**src/rtl/dish_washer_ctrl_param.sv**
```systemverilog
// Dish-washer program sequencer: fill, detergent, timed wash, rinse passes, drain, dry.
// Internal cycle timers, fill/drain watchdogs and a latched fault state that only reset clears.
module dish_washer_ctrl_param #(
  parameter int WASH_CYCLES   = 16,
  parameter int RINSE_CYCLES  = 8,
  parameter int DRY_CYCLES    = 16,
  parameter int RINSE_PASSES  = 2,
  parameter int FILL_TIMEOUT  = 64,
  parameter int DRAIN_TIMEOUT = 64,
  parameter int TIMER_W       = 8
) (
  input  logic       i_clk,
  input  logic       i_rst,
  input  logic       i_start,
  input  logic       i_classify,
  input  logic       i_filled,
  input  logic       i_drained,
  input  logic       i_detergent_added,
  output logic       o_fill_valve_on,
  output logic       o_fill_valve_second_on,
  output logic       o_drained_valve_on,
  output logic       o_door_lock,
  output logic       o_done,
  output logic       o_fault,
  output logic [3:0] o_state
);

  typedef enum logic [3:0] {
    S_IDLE       = 4'd0,
    S_FILL       = 4'd1,
    S_DETERGENT  = 4'd2,
    S_WASH       = 4'd3,
    S_DRAIN      = 4'd4,
    S_RINSE_FILL = 4'd5,
    S_RINSE      = 4'd6,
    S_DRY        = 4'd7,
    S_DONE       = 4'd8,
    S_FAULT      = 4'd9
  } state_t;

  localparam int RC_W = (RINSE_PASSES < 1) ? 1 : $clog2(RINSE_PASSES + 1);

  localparam logic [TIMER_W-1:0] L_WASH       = TIMER_W'(WASH_CYCLES);
  localparam logic [TIMER_W-1:0] L_WASH_HEAVY = TIMER_W'(2 * WASH_CYCLES);
  localparam logic [TIMER_W-1:0] L_RINSE      = TIMER_W'(RINSE_CYCLES);
  localparam logic [TIMER_W-1:0] L_DRY        = TIMER_W'(DRY_CYCLES);
  localparam logic [TIMER_W-1:0] L_FILL_LAST  = TIMER_W'(FILL_TIMEOUT - 1);
  localparam logic [TIMER_W-1:0] L_DRAIN_LAST = TIMER_W'(DRAIN_TIMEOUT - 1);

  state_t              r_state;
  logic [TIMER_W-1:0]  r_timer;
  logic [TIMER_W-1:0]  r_wdog;
  logic [RC_W-1:0]     r_rinseCnt;
  logic                r_heavy;

  logic w_timerLast;
  logic w_fillExpired;
  logic w_drainExpired;
  logic w_moreRinse;

  // Timer holds the cycles left including the current one; watchdog counts cycles already spent.
  assign w_timerLast    = (r_timer == TIMER_W'(1));
  assign w_fillExpired  = (r_wdog == L_FILL_LAST);
  assign w_drainExpired = (r_wdog == L_DRAIN_LAST);
  assign w_moreRinse    = ($signed({1'b0, r_rinseCnt}) < RINSE_PASSES);

  always_ff @(posedge i_clk or posedge i_rst) begin
    if (i_rst) begin
      r_state    <= S_IDLE;
      r_timer    <= '0;
      r_wdog     <= '0;
      r_rinseCnt <= '0;
      r_heavy    <= 1'b0;
    end else begin
      case (r_state)
        S_IDLE: begin
          if (i_start) begin
            r_state    <= S_FILL;
            r_heavy    <= i_classify;
            r_rinseCnt <= '0;
            r_wdog     <= '0;
          end
        end
        S_FILL: begin
          if (i_filled) begin
            r_state <= S_DETERGENT;
          end else if (w_fillExpired) begin
            r_state <= S_FAULT;
          end else begin
            r_wdog <= r_wdog + 1'b1;
          end
        end
        S_DETERGENT: begin
          if (i_detergent_added) begin
            r_state <= S_WASH;
            r_timer <= r_heavy ? L_WASH_HEAVY : L_WASH;
          end
        end
        S_WASH: begin
          if (w_timerLast) begin
            r_state <= S_DRAIN;
            r_wdog  <= '0;
          end else begin
            r_timer <= r_timer - 1'b1;
          end
        end
        S_DRAIN: begin
          if (i_drained) begin
            if (w_moreRinse) begin
              r_state <= S_RINSE_FILL;
              r_wdog  <= '0;
            end else begin
              r_state <= S_DRY;
              r_timer <= L_DRY;
            end
          end else if (w_drainExpired) begin
            r_state <= S_FAULT;
          end else begin
            r_wdog <= r_wdog + 1'b1;
          end
        end
        S_RINSE_FILL: begin
          if (i_filled) begin
            r_state <= S_RINSE;
            r_timer <= L_RINSE;
          end else if (w_fillExpired) begin
            r_state <= S_FAULT;
          end else begin
            r_wdog <= r_wdog + 1'b1;
          end
        end
        S_RINSE: begin
          if (w_timerLast) begin
            r_state    <= S_DRAIN;
            r_wdog     <= '0;
            r_rinseCnt <= r_rinseCnt + 1'b1;
          end else begin
            r_timer <= r_timer - 1'b1;
          end
        end
        S_DRY: begin
          if (w_timerLast) begin
            r_state <= S_DONE;
          end else begin
            r_timer <= r_timer - 1'b1;
          end
        end
        S_DONE:  r_state <= S_IDLE;
        S_FAULT: r_state <= S_FAULT;
        default: r_state <= S_IDLE;
      endcase
    end
  end

  // In FAULT the door stays locked only until the tub reports empty.
  always_comb begin
    o_fill_valve_on        = 1'b0;
    o_fill_valve_second_on = 1'b0;
    o_drained_valve_on     = 1'b0;
    o_door_lock            = 1'b0;
    o_done                 = 1'b0;
    o_fault                = 1'b0;
    case (r_state)
      S_FILL, S_RINSE_FILL: begin
        o_fill_valve_on        = 1'b1;
        o_fill_valve_second_on = r_heavy;
        o_door_lock            = 1'b1;
      end
      S_DETERGENT, S_WASH, S_RINSE, S_DRY: begin
        o_door_lock = 1'b1;
      end
      S_DRAIN: begin
        o_drained_valve_on = 1'b1;
        o_door_lock        = 1'b1;
      end
      S_DONE: begin
        o_done = 1'b1;
      end
      S_FAULT: begin
        o_fault            = 1'b1;
        o_drained_valve_on = 1'b1;
        o_door_lock        = ~i_drained;
      end
      default: begin
        o_done = 1'b0;
      end
    endcase
  end

  assign o_state = r_state;

endmodule

```
**config.mk**
```make
export PLATFORM = asap7
export DESIGN_NAME = dish_washer_ctrl_param
export DESIGN_NICKNAME = d
export VERILOG_FILES = /design/src/rtl/dish_washer_ctrl_param.sv
export SDC_FILE = /design/constraint.sdc
export NUM_CORES = 1
export LEC_CHECK = 0
export BUFFER_PORTS_ARGS = -buffer_cell BUFx2_ASAP7_75t_R
export CAP_MARGIN = 10
export CORE_ASPECT_RATIO = 1.25
export CORE_MARGIN = 1.2
export CORE_UTILIZATION = 50
export CORNER = BC
export CTS_BUF_LIST = BUFx16f_ASAP7_75t_R
export CTS_CLUSTER_DIAMETER = 30
export DETAILED_ROUTE_END_ITERATION = 8
export PLACE_DENSITY = 0.74
export SLEW_MARGIN = 10
export SYNTH_ARGS = -nofsm -noshare
export SYNTH_HDL_FRONTEND = slang
export SYNTH_SLANG_ARGS = --single-unit
```
**constraint.sdc**
```tcl
# times in ps, capacitances in fF
create_clock -name i_clk -period 290 [get_ports i_clk]
set_clock_uncertainty 20 [all_clocks]
set_input_delay 29 -clock i_clk [delete_from_list [all_inputs] [get_ports i_clk]]
set_output_delay 29 -clock i_clk [all_outputs]
set_load 1 [all_outputs]
```
== Yosys cells after proc, flatten, opt, wreduce, memory -nomap -nowiden ==
Index checks and enable logic that the tools add are counted.
Widths: inputs -> output; s select.

* $add $sub $neg: 3
* Order comparisons: 1
* Equality and inequality tests: 22
* Mux-type cells: 33
* Bitwise operators: 1
* Reduce and logical (&&, ||, !) cells: 14

{| class="wikitable"
|+ Operators with widths
! operator !! number
|-
| $mux 8 || 11
|-
| $pmux 8 s4 || 2
|-
| $mux 4 || 8
|-
| $pmux 4 s8 || 1
|-
| $ne 2x2->1 const B || 9
|-
| $eq 4x3->1 const B || 4
|-
| $add 8x1->8 const B || 1
|-
| $eq 4x2->1 const B || 2
|-
| $eq 4x4->1 const B || 2
|-
| $eq 8x1->1 const B || 1
|-
| $eq 8x6->1 const B || 1
|-
| $reduce_bool 4->1 || 2
|-
| $sub 8x1->8 const B || 1
|-
| $reduce_or 7->1 || 1
|-
| $mux 2 || 3
|-
| $mux 6 || 1
|-
| $reduce_and 6->1 || 1
|-
| $reduce_or 2->1 || 3
|-
| $mux 1 || 5
|-
| $reduce_and 5->1 || 1
|-
| $eq 4x1->1 const B || 1
|-
| $logic_not 4->1 || 1
|-
| $pmux 2 s2 || 1
|-
| $reduce_and 4->1 || 1
|-
| 10 further kinds || 10
|}

* Register bits after elaboration: 23
* Output and inout bits: 10

== Longest topological paths before layout ==
Gate-level depths: netlist of the first run.

* Depth after elaboration: 4
* Depth in mapped cells: 8
* Depth with buffers taken out: 6

== Worst setup path before layout of the first run ==
Ideal clock, no wire load.

* Path type: reg-to-reg
* From: register r_timer[3]
* To: register r_wdog[6]
* Library setup time: 14.7 ps
* Arrival time: 189.6 ps
* Required time: 255.3 ps
* Path slack: 65.7 ps
* Cell stages (with the launch flop): 7
* Buffers on the path: 0
* Period minus slack after synthesis: 224.3 ps
* Cell sequence: DFFASRHQNx1 AND4x1 AND5x2 NOR3x1 NOR3x1 AND5x1 AO21x1

* Cells in the longest elaborated chain, start to end: 3

{| class="wikitable"
|+ Ends and longest elaborated chain
! item !! line !! source
|-
| from (decl) || 51 || <nowiki>logic [TIMER_W-1:0] r_timer;</nowiki>
|-
| from (signal assigned) || 96 || <nowiki>r_timer <= r_heavy ? L_WASH_HEAVY : L_WASH;</nowiki>
|-
| from (signal assigned) || 104 || <nowiki>r_timer <= r_timer - 1'b1;</nowiki>
|-
| from (signal assigned) || 138 || <nowiki>r_timer <= r_timer - 1'b1;</nowiki>
|-
| $eq 8x1->1 || 62 || <nowiki>assign w_timerLast = (r_timer == TIMER_W'(1));</nowiki>
|-
| $ne 2x1->1 (no source line) || n/a ||
|-
| $reduce_and 5->1 (no source line) || n/a ||
|-
| to (signal assigned) || 90 || <nowiki>r_wdog <= r_wdog + 1'b1;</nowiki>
|-
| to (signal assigned) || 119 || <nowiki>r_wdog <= r_wdog + 1'b1;</nowiki>
|-
| to (signal assigned) || 129 || <nowiki>r_wdog <= r_wdog + 1'b1;</nowiki>
|-
| to (decl) || 52 || <nowiki>logic [TIMER_W-1:0] r_wdog;</nowiki>
|}

No other way between the ends.
A chain may end at the register's enable or synchronous reset.

== Worst setup path in the final report of the first run ==
* From: register r_state[2] (netlist: o_state[2])
* To: register r_timer[1]

* Cells in the longest elaborated chain, start to end: 4
* Elaborated cells between the ends (all ways): 15
* Those cells by class: 11 x eq/ne; 1 x mux; 3 x reduce/logical

{| class="wikitable"
|+ Ends and longest elaborated chain
! item !! line !! source
|-
| from (decl) || 50 || <nowiki>state_t r_state;</nowiki>
|-
| from (signal assigned) || 69 || <nowiki>r_state <= S_IDLE;</nowiki>
|-
| from (signal assigned) || 78 || <nowiki>r_state <= S_FILL;</nowiki>
|-
| from (signal assigned) || 86 || <nowiki>r_state <= S_DETERGENT;</nowiki>
|-
| $eq 4x2->1 / $eq 4x3->1 (equally long branches) || 75 || <nowiki>case (r_state)</nowiki>
|-
| $reduce_or 3->1 (no source line) || n/a ||
|-
| $ne 2x2->1 (no source line) / $reduce_bool 4->1 (equally long branches) || n/a ||
|-
| $reduce_and 6->1 (no source line) || n/a ||
|}

Several ways; a longest one is shown, not always the timed one.

==> key figures, run 1 <==
Timing
  • Max Clk Rate: 3900 MHz
  • Unrepaired setup endpoints after global routing: no
  • Final Setup Violations: 0
  • Final critical-path share of the clock period: 88.4%
  • Post-layout min period: 256 ps
  • Sum Neg Setup Slack: 0 ps
  • Fin. max-slew vios: 0
  • Final Hold Fails: 0
  • Relative slew slack: 56.9%
  • Worst slew pin tran: 138 ps

Critical path
  • Worst path max stage delay: 64 ps
  • Worst path most repeated cell: INVx1
  • Worst path required time: 285 ps
  • Worst Path Max Fanout: 10
  • CP bufs+invs: 2
  • Crit path capture type: flop
  • Critical Path Start Type: flop
  • Crit path cell chain: NAND2x1 -> INVx1 -> OR3x4 -> INVx1 -> AND3x1 -> AO21x1
  • CP max-delay cell: DFFASRHQNx1
  • CP top delay family: simple AND/OR/NAND/NOR gates
  • Worst R2R Start: o_state[2]$_DFFE_PP0P_
  • Setup CP Type: flop to flop
  • R2R setup slack: 34 ps
  • Critical R2R Capture: r_timer[1]$_DFFE_PP0P_
  • R2r worst-path depth: 6
  • Crit path DAT: 251 ps

Yosys
  • Synth Flop Type: DFFASRHQNx1
  • Yosys warning count: 1
  • Post-synth top area share: 35.7%
  • FF+latch count, synth: 23
  • Synth Cell Area: 24.4 sq um
  • Post-synthesis cell type count: 36
  • Synth top area cells: DFFASRHQNx1 36%, AO21x1 10%, OA21x2 4.6%
  • Synthesized area per cell: 0.129 sq um
  • Post-Synthesis Cells: 189
  • Ys async rst share: 100%
  • Leading area contributor after synthesis: DFFASRHQNx1
  • Register area share after synthesis: 35.7%

Route
  • Routed Antenna Nets: 0
  • Vias: 1886
  • DR WL M3: 246 microns
  • DRC: 0
  • Via-to-Cell Ratio: 6.69
  • DRT M2 WL: 171 microns
  • WL/cell: 1.64 microns
  • Iter 0 DRT Violations: 35
  • Wirelength, routed: 462 microns
  • First-pass DRT Iterations: 3
  • M4 wire len: 31 microns

Placement
  • Routability cong.: 0.493
  • Placed cell count: 277
  • # port buffers: 16
  • Post-DP Area: 27.6 sq um
  • Post-DP HPWL: 353 microns

Global route
  • M4 usage: 1.32%
  • Gr usage total: 6.77%
  • GRT Max-Usage Layer: M3
  • M3 Resource Use GR: 14.7%
  • GR M2 Demand/Resource: 14.6%
  • Vias in the first global route: 1763
  • Pin count of the biggest net entering global routing: 24
  • Remaining Overflow, GRT: 0
  • First-pass GRT wire length: 788 microns

CTS
  • Max clock buf depth: 2
  • CTS Sinks: 23
  • Setup bufs post-CTS: 0
  • Clock transition at the registers of the reported paths: 9 ps
  • TritonCTS clock tree: built
  • Clock Tree Root: BUFx16f
  • Clock latency on the worst-skew pair: 29 ps
  • CTS H-tree lvls: 1
  • CTS Buf Count: 3

Layout
  • Post-route cell area: 28.7 sq um
  • Fin cells: 282
  • Layout cell share with drive strength beyond 1: 24.8%
  • N_diodes: 0
  • Fin nets: 234
  • Layout area overhead: 17.5%

Power and ir drop
  • Pwr Density: 34500 nW/um^2
  • Worst IR Drop VDD: 8440 uV
  • Lkg Pwr: 0.0145 uW

Floorplan
  • # IOs: 17
  • Row count: 28
  • Die area: 88.3 sq um
  • Core area: 46.5 sq um
  • Initial cell density of the core: 52.4%
  • Die X: 8.65 microns
  • Die height: 10.2 microns

Hold path
  • Hold endpoint: r_heavy$_DFFE_PP0P_
  • Hold WC Path Type: input pin to flop
  • HP Start: i_classify
  • Hold-critical path depth: 3

Outcome
  • Status: finished, final reports clean

Job
  • Max_cap viols: 0
synthesized netlist by cell type, types with 2 or more instances:
library cell / count
AND2x2: 9
AND3x1: 9
AND4x1: 3
AND5x1: 2
AO21x1: 29
AO221x1: 2
AO32x1: 8
AOI21x1: 6
BUFx2: 4
BUFx3: 2
BUFx6f: 3
DFFASRHQNx1: 23
INVx1: 24
INVx2: 2
NAND2x1: 8
NAND3x1: 3
NOR2x1: 6
NOR3x1: 3
OA21x2: 11
OAI21x1: 5
OR3x1: 11
OR4x1: 2
worst register-to-register path, stage by stage (launching register included):
cell and delay (ps):
DFFASRHQNx1 64, NAND2x1 44, INVx1 25, OR3x4 41, INVx1 16, AND3x1 20, AO21x1 12
how the worst max path moves through the flow:
stage,from,to,slack [ps],depth (start not counted)
after floorplan,r_timer[3]$_DFFE_PP0P_,r_wdog[6]$_DFFE_PP0P_,66,6
after global placement,o_state[2]$_DFFE_PP0P_,r_timer[1]$_DFFE_PP0P_,42,6
after detailed placement,o_state[2]$_DFFE_PP0P_,r_timer[1]$_DFFE_PP0P_,39,6
after CTS,o_state[2]$_DFFE_PP0P_,r_timer[1]$_DFFE_PP0P_,36,6
after global routing,o_state[2]$_DFFE_PP0P_,r_timer[1]$_DFFE_PP0P_,27,6
final,o_state[2]$_DFFE_PP0P_,r_timer[1]$_DFFE_PP0P_,34,6
layer usage:
metal  part of all wire, %  vias to the layer above
M1                       -                      723
M2                      37                     1048
M3                      53                      100
M4                     6.7                       15
M5                     2.8                        0
M6                       0                        0
M7                       0                        -
per-stage QoR:
step | setup slack (ps) | power (uW) | hold slack, ps | util (%)
2_1_floorplan | 65.7 | 776 | 13.9 | -
6_report | 33.8 | 989 | 6.68 | 61.6
4_1_cts | 36.0 | 988 | 6.64 | 61.6
3_3_place_gp | 41.7 | 841 | 25.9 | 59.3
3_5_place_dp | 38.8 | 843 | 25.9 | 59.3
5_1_grt | 26.5 | 1020 | 6.76 | 61.6
area by class of cell:
| class | instances | area, sq um |
|---|---|---|
| clock buffer | 3 | 0.962 |
| clock inverter | 1 | 0.0583 |
| fill | 243 | 17.9 |
| inverter | 26 | 1.17 |
| multi-input combinational | 130 | 13.6 |
| sequential | 23 | 8.72 |
| tap | 56 | 1.63 |
| tie | 23 | 1.01 |
| timing repair buffer | 20 | 1.56 |
cell families after synthesis:
kind of cell           after synthesis  share of synthesized area [%]
flip-flops                          23                           35.7
AND/OR/NAND/NOR                     62                           26.2
buffers and inverters               35                           8.48
AO/OA/AOI/OAI                       66                           28.1
other                                1                          0.179
XOR/XNOR                             2                           1.31
state kept, by name, indices dropped and copies added (netlist names):
register and flops:
r_timer 8, r_wdog 8, o_state 4, r_rinseCnt 2, r_heavy 1
layout by cell type, fill, tap and decap left out, drive strengths merged, types with 2 or more instances in the layout:
cell and count:
TIEHI 23, DFFASRHQN 23, AND2 9, AO21 29, AND4 4, OAI21 5, AND3 9, NAND2 9
OR4 2, AND5 3, AOI21 6, NAND3 3, INV 27, NOR3 3, AO32 8, OR3 13
BUF 23, OA21 11, NOR2 7, AO221 2
what timing repair did:
| item | CTS | global route |
|---|---|---|
| resized for setup | 0 | 0 |
| endpoints found under the hold margin | 1 | 0 |
| hold buffers | 1 | 0 |
power breakdown:
group	internal, uW	switching [uW]
Sequential	161	63.2
Combinational	297	327
Clock	95.6	45.7
Power figures use the tool's default switching activity.
==> inputs of run 2 (changes only) <==
Settings changed: PLACE_DENSITY 0.74 to 0.76.
Clock period 290 ps to 210 ps, I/O delays scaled along.
==> run 2 against run 1 <==
The run now ends with negative setup slack unresolved. Clock power increased by 38%. Global-route usage increased by 0.97 points. First-iteration DRC count decreased by 43%. Count of clock-buffer cells in the layout unchanged. Non-clock buffer count increased by 54. Largest cell class unchanged. Largest power group unchanged.
==> key figures, run 2 (synthesis results as in run 1) <==
Outcome
  • Status: finished with violations (was finished, final reports clean)
  • Failing checks: negative setup slack

Floorplan
  • Core area: 46.5 sq um (unchanged)
  • Die height: 10.2 microns (unchanged)
  • Row count: 28 (unchanged)
  • Die area: 88.3 sq um (unchanged)
  • Die X: 8.65 microns (unchanged)
  • Initial cell density of the core: 52.4% (unchanged)
  • # IOs: 17 (unchanged)

CTS
  • Max clock buf depth: 2 (unchanged)
  • Clock latency on the worst-skew pair: 30 ps (was 29 ps)
  • Clock Tree Root: BUFx16f (unchanged)
  • CTS Buf Count: 3 (unchanged)
  • CTS Sinks: 23 (unchanged)
  • TritonCTS clock tree: built (unchanged)
  • CTS H-tree lvls: 1 (unchanged)
  • Clock transition at the registers of the reported paths: 9 ps (about the same)

Critical path
  • R2r worst-path depth: 6 (unchanged)
  • Setup CP Type: flop to flop (unchanged)
  • Worst Path Max Fanout: 7 (was 10)
  • R2R setup slack: -4 ps (was 34 ps)
  • Crit path capture type: flop (unchanged)
  • Worst path required time: 215 ps (was 285 ps)
  • Critical R2R Capture: r_wdog[1]$_DFFE_PP0P_ (was r_timer[1]$_DFFE_PP0P_)
  • Critical Path Start Type: flop (unchanged)
  • Worst R2R Start: r_timer[5]$_DFFE_PP0P_ (was o_state[2]$_DFFE_PP0P_)
  • Crit path DAT: 219 ps (was 251 ps)

Placement
  • # port buffers: 16 (unchanged)
  • Post-DP HPWL: 400 microns (was 353 microns)
  • Placed cell count: 316 (was 277)
  • Routability cong.: 0.497 (was 0.493)

Layout
  • N_diodes: 0 (unchanged)
  • Layout cell share with drive strength beyond 1: 41.4% (was 24.8%)
  • Reg area: 8.72 sq um (unchanged)
  • Fin nets: 288 (was 234)
  • Area occupied by multi-input gates: 13.9 sq um (was 13.6 sq um)
  • FILL cells: 237 (was 243)
  • Commonest non-fill, non-tap cell in the layout: BUFx3 (was AO21x1)
  • Fin cells: 336 (was 282)
  • Most frequent cells in the layout: 47 x BUFx3, 29 x AO21x1, 23 x INVx1, 23 x DFFASRHQNx1, 23 x TIEHIx1 (was 29 x AO21x1, 24 x INVx1, 23 x DFFASRHQNx1, 23 x TIEHIx1, 17 x BUFx2)
  • Layout area overhead: 39.9% (was 17.5%)

Route
  • Vias: 2143 (was 1886)
  • WL/cell: 1.62 microns (was 1.64 microns)
  • DRC: 0 (unchanged)
  • Wirelength, routed: 544 microns (was 462 microns)
  • First-pass DRT Iterations: 4 (was 3)
  • Routed Antenna Nets: 0 (unchanged)
  • Via-to-Cell Ratio: 6.38 (was 6.69)
  • Iter 0 DRT Violations: 20 (was 35)

Hold path
  • Hold WC Path Type: input pin to async pin (was input pin to flop)

Power and ir drop
  • Sw Pwr: 686 uW (was 436 uW)
  • Sw Share: 40.0% (was 44.1%)
  • Int Pwr: 1030 uW (was 554 uW)
  • Worst IR Drop VDD: 12300 uV (was 8440 uV)
  • Combinational Power Share: 73.4% (was 63.1%)
  • Clk pwr share: 11.4% (was 14.3%)
  • Lkg Pwr: 0.0199 uW (was 0.0145 uW)
  • Total power: 1720 uW (was 989 uW)
  • Seq pwr share: 15.2% (was 22.6%)
  • Pwr Density: 50300 nW/um^2 (was 34500 nW/um^2)

Global route
  • Gr usage total: 7.75% (was 6.77%)
  • Remaining Overflow, GRT: 0 (unchanged)
  • Pin count of the biggest net entering global routing: 24 (unchanged)
  • Vias in the first global route: 1950 (was 1763)
  • First-pass GRT wire length: 872 microns (was 788 microns)

Timing
  • Relative slew slack: 56.1% (was 56.9%)
  • Worst slew pin tran: 140 ps (was 138 ps)
  • Final critical-path share of the clock period: 102% (was 88.4%)
  • Final Setup Violations: 9 (was 0)
  • Max Clk Rate: 4670 MHz (was 3900 MHz)
  • Final Hold Fails: 0 (unchanged)
  • Unrepaired setup endpoints after global routing: yes (was no)
  • Fin. max-slew vios: 0 (unchanged)
  • Setup WS post-layout: -3.94 ps (was 33.8 ps)
  • Post-layout min period: 214 ps (was 256 ps)

Job
  • Max_cap viols: 0 (unchanged)
[run 2: cell count changes in the layout (fill, tap and decap cells not counted), sizes merged]
cell	before	now
BUF	23	77
[run 2: how the worst max path moves through the flow]
stage / startpoint / to / slack (ps)
floorplan: r_timer[3]$_DFFE_PP0P_ / r_wdog[6]$_DFFE_PP0P_ / -12
global placement: r_timer[5]$_DFFE_PP0P_ / r_wdog[1]$_DFFE_PP0P_ / -6
detailed placement: o_state[1]$_DFFE_PP0P_ / r_wdog[1]$_DFFE_PP0P_ / -8
CTS: r_timer[2]$_DFFE_PP0P_ / r_wdog[1]$_DFFE_PP0P_ / -4
global route: o_state[2]$_DFFE_PP0P_ / r_wdog[4]$_DFFE_PP0P_ / -9
finish: r_timer[5]$_DFFE_PP0P_ / r_wdog[1]$_DFFE_PP0P_ / -4
[run 2: cell type report]
| type | count | area share [%] |
|---|---|---|
| multi-input cells | 130 | 40.7 |
| tie cells | 23 | 2.95 |
| flip-flops and latches | 23 | 25.5 |
| clock inverters | 1 | 0.128 |
| well taps | 56 | 4.78 |
| clock buffers | 3 | 2.82 |
| inverters | 26 | 3.59 |
| repair buffers | 74 | 19.5 |
[run 2: what timing repair did]
| item | CTS | global route |
|---|---|---|
| setup buffers | 4 | 8 |
| hold endpoints to repair | 4 | 0 |
| resized for setup | 7 | 6 |
| hold buffers | 4 | 0 |
| pin swaps | 10 | 8 |
| endpoints found under the setup margin | 17 | 18 |
[run 2: per-layer routing]
layer	track usage, %	wire (microns)
M3	18.0	307
M4	1.64	41
M5	2.87	18
M7	0	0
M2	14.8	176
M6	0	0
[run 2: through the flow]
step                utilization (%)  hold slack, ps  instance area (sq um)  setup slack (ps)  TNS, ps
detailed placement             67.4            18.3                   31.3             -7.97    -51.8
global placement               67.4            17.8                   31.3             -5.61    -21.0
floorplan                         -            5.88                   25.5             -12.4    -52.5
global route                   73.4            9.48                   34.1             -9.13    -80.4
CTS                            71.4            7.81                   33.2             -3.52    -12.3
finish                         73.4            6.13                   34.1             -3.94    -19.4
[run 2: worst max-delay path, stage by stage (launching register included)]
cell         delay, ps
DFFASRHQNx1         43
AND4x1              25
AND5x2              30
NOR3x1              18
OR3x2               33
AO21x1              18
AO32x1              21
[run 2: power groups by stage]
| stage | logic, uW | registers [uW] | clock network, uW |
|---|---|---|---|
| 2_1_floorplan | 808 | 275 | 0 |
| 3_3_place_gp | 1110 | 269 | 0 |
| 3_5_place_dp | 1130 | 270 | 0 |
| 4_1_cts | 1190 | 261 | 195 |
| 5_1_grt | 1310 | 264 | 200 |
| 6_report | 1260 | 261 | 195 |
==> inputs of run 3 (changes only) <==
Settings changed: PLACE_DENSITY 0.76 to 0.74.
==> run 3 against run 2 <==
The run still ends with negative setup slack unresolved. Total power increased by 0.45%. Die area unchanged. Core utilization increased by 0.41 points. Sequential share of layout area decreased by 0.14 points. Highest routed layer unchanged. Worst hold slack got worse by 0.28 ps.
==> key figures, run 3 (synthesis results as in run 1) <==
Global route
  • Gr usage total: 7.50% (was 7.75%)
  • Pin count of the biggest net entering global routing: 24 (unchanged)
  • Remaining Overflow, GRT: 0 (unchanged)
  • Vias in the first global route: 1938 (was 1950)
  • First-pass GRT wire length: 868 microns (was 872 microns)

Layout
  • Fin nets: 285 (was 288)
  • Final Core Density: 73.8% (was 73.4%)
  • Most frequent cells in the layout: 39 x BUFx3, 29 x AO21x1, 24 x INVx1 (was 47 x BUFx3, 29 x AO21x1, 23 x INVx1, 23 x DFFASRHQNx1, 23 x TIEHIx1)
  • Reg area: 8.72 sq um (unchanged)
  • Commonest non-fill, non-tap cell in the layout: BUFx3 (unchanged)
  • N_diodes: 0 (unchanged)
  • Layout area overhead: 40.7% (was 39.9%)
  • Post-route cell area: 34.3 sq um (was 34.1 sq um)
  • Layout cell share with drive strength beyond 1: 40.8% (was 41.4%)
  • Area occupied by multi-input gates: 14.1 sq um (was 13.9 sq um)
  • FILL cells: 213 (was 237)

Power and ir drop
  • Pwr Density: 50200 nW/um^2 (was 50300 nW/um^2)
  • Lkg Pwr: 0.0202 uW (was 0.0199 uW)
  • Worst IR Drop VDD: 10200 uV (was 12300 uV)

Critical path
  • Crit path DAT: 219 ps (about the same)
  • Crit path capture type: flop (unchanged)
  • Worst path required time: 215 ps (about the same)
  • Worst Path Max Fanout: 8 (was 7)
  • Setup CP Type: flop to flop (unchanged)
  • Critical Path Start Type: flop (unchanged)

CTS
  • TritonCTS clock tree: built (unchanged)
  • Clock transition at the registers of the reported paths: 9 ps (about the same)
  • CTS Sinks: 23 (unchanged)
  • CTS Buf Count: 3 (unchanged)
  • Clock Tree Root: BUFx16f (unchanged)
  • CTS H-tree lvls: 1 (unchanged)
  • Max clock buf depth: 2 (unchanged)
  • Clock latency on the worst-skew pair: 29 ps (was 30 ps)

Route
  • Wirelength, routed: 556 microns (was 544 microns)
  • WL/cell: 1.67 microns (was 1.62 microns)
  • Vias: 2166 (was 2143)
  • Via-to-Cell Ratio: 6.50 (was 6.38)
  • DRC: 0 (unchanged)
  • Iter 0 DRT Violations: 23 (was 20)
  • Routed Antenna Nets: 0 (unchanged)
  • First-pass DRT Iterations: 2 (was 4)

Outcome
  • Failing checks: negative setup slack (unchanged)
  • Status: finished with violations (unchanged)

Placement
  • Post-DP HPWL: 402 microns (was 400 microns)
  • Routability cong.: 0.496 (was 0.497)
  • Post-DP Area: 31.2 sq um (was 31.3 sq um)
  • # port buffers: 16 (unchanged)

Timing
  • Final critical-path share of the clock period: 102% (about the same)
  • Max Clk Rate: 4670 MHz (about the same)
  • Relative slew slack: 57.1% (was 56.1%)
  • Post-layout min period: 214 ps (about the same)
  • Worst slew pin tran: 137 ps (was 140 ps)
  • Final Setup Violations: 10 (was 9)
  • Unrepaired setup endpoints after global routing: yes (unchanged)
  • Fin. max-slew vios: 0 (unchanged)
  • Setup WS post-layout: -4.32 ps (was -3.94 ps)
  • Final Hold Fails: 0 (unchanged)

Hold path
  • Hold WC Path Type: input pin to async pin (unchanged)

Floorplan
  • Die area: 88.3 sq um (unchanged)
  • Core area: 46.5 sq um (unchanged)
  • Die height: 10.2 microns (unchanged)
  • Initial cell density of the core: 52.4% (unchanged)
  • Row count: 28 (unchanged)
  • Die X: 8.65 microns (unchanged)
  • # IOs: 17 (unchanged)

Job
  • Max_cap viols: 0 (unchanged)
[run 3: path summary, 6_finish.rpt]
path	from	end	slack [ps]	cells after the start
max	o_state[3]$_DFFE_PP0P_	r_wdog[1]$_DFFE_PP0P_	-4	7
min	i_rst	r_timer[1]$_DFFE_PP0P_	6	2
max reg2reg	o_state[3]$_DFFE_PP0P_	r_wdog[1]$_DFFE_PP0P_	-4	7
min reg2reg	r_wdog[3]$_DFFE_PP0P_	r_wdog[3]$_DFFE_PP0P_	29	2
max in group asynchronous	i_rst	r_wdog[2]$_DFFE_PP0P_	143	2
min in group i_clk	i_filled	r_wdog[1]$_DFFE_PP0P_	12	4
[run 3: critical path: stages, from the launching register on]
cell	delay [ps]
DFFASRHQNx1	41
BUFx6f	18
NAND2x2	14
NOR2x2	9
AO32x1	30
OR3x2	34
AO21x1	18
AO32x1	21
[run 3: per-stage QoR]
step           worst slack [ps]  hold WS [ps]  total power, uW  std cells  setup TNS [ps]
4_1_cts                  -0.940        0.0340             1600        323           -4.35
2_1_floorplan             -12.4          5.88             1080        211           -52.5
6_report                  -4.32          5.85             1720        333           -17.2
3_3_place_gp              -5.69          17.9             1380        314           -13.6
5_1_grt                   -9.08          9.68             1780        333           -79.7
3_5_place_dp              -9.20          19.3             1390        314           -30.9
[run 3: layer usage]
metal | share of wire, % | wire [microns] | vias up | track usage (%)
M1 | - | - | 824 | -
M2 | 33 | 184 | 1170 | 15.3
M3 | 56 | 313 | 150 | 17.4
M4 | 7.7 | 43 | 22 | 1.23
M5 | 2.5 | 14 | 0 | 2.03
M6 | 0 | 0 | 0 | 0
M7 | 0 | 0 | - | 0
[run 3: timing repair]
item / 4_1_cts / 5_1_grt
hold endpoints to repair: 4 / 1
pin swaps: 5 / 14
cloned: 0 / 1
resized for setup: 2 / 14
hold buffers: 3 / 1
setup buffers: 2 / 8
endpoints found under the setup margin: 11 / 17
[run 3: layout make-up]
type | count | area share [%]
multi-input combinational | 130 | 41.0
sequential | 23 | 25.4
timing repair buffer | 71 | 19.5
tap | 56 | 4.76
inverter | 26 | 3.52
tie | 23 | 2.93
clock buffer | 3 | 2.80
clock inverter | 1 | 0.127
[run 3: power by group]
part | switching, uW | internal [uW] | total [uW] | leakage, uW
combinational | 586 | 682 | 1270 | 0.0167
clock | 61.4 | 132 | 193 | 0.000995
sequential | 40.0 | 222 | 262 | 0.00248
total | 688 | 1040 | 1720 | 0.0202
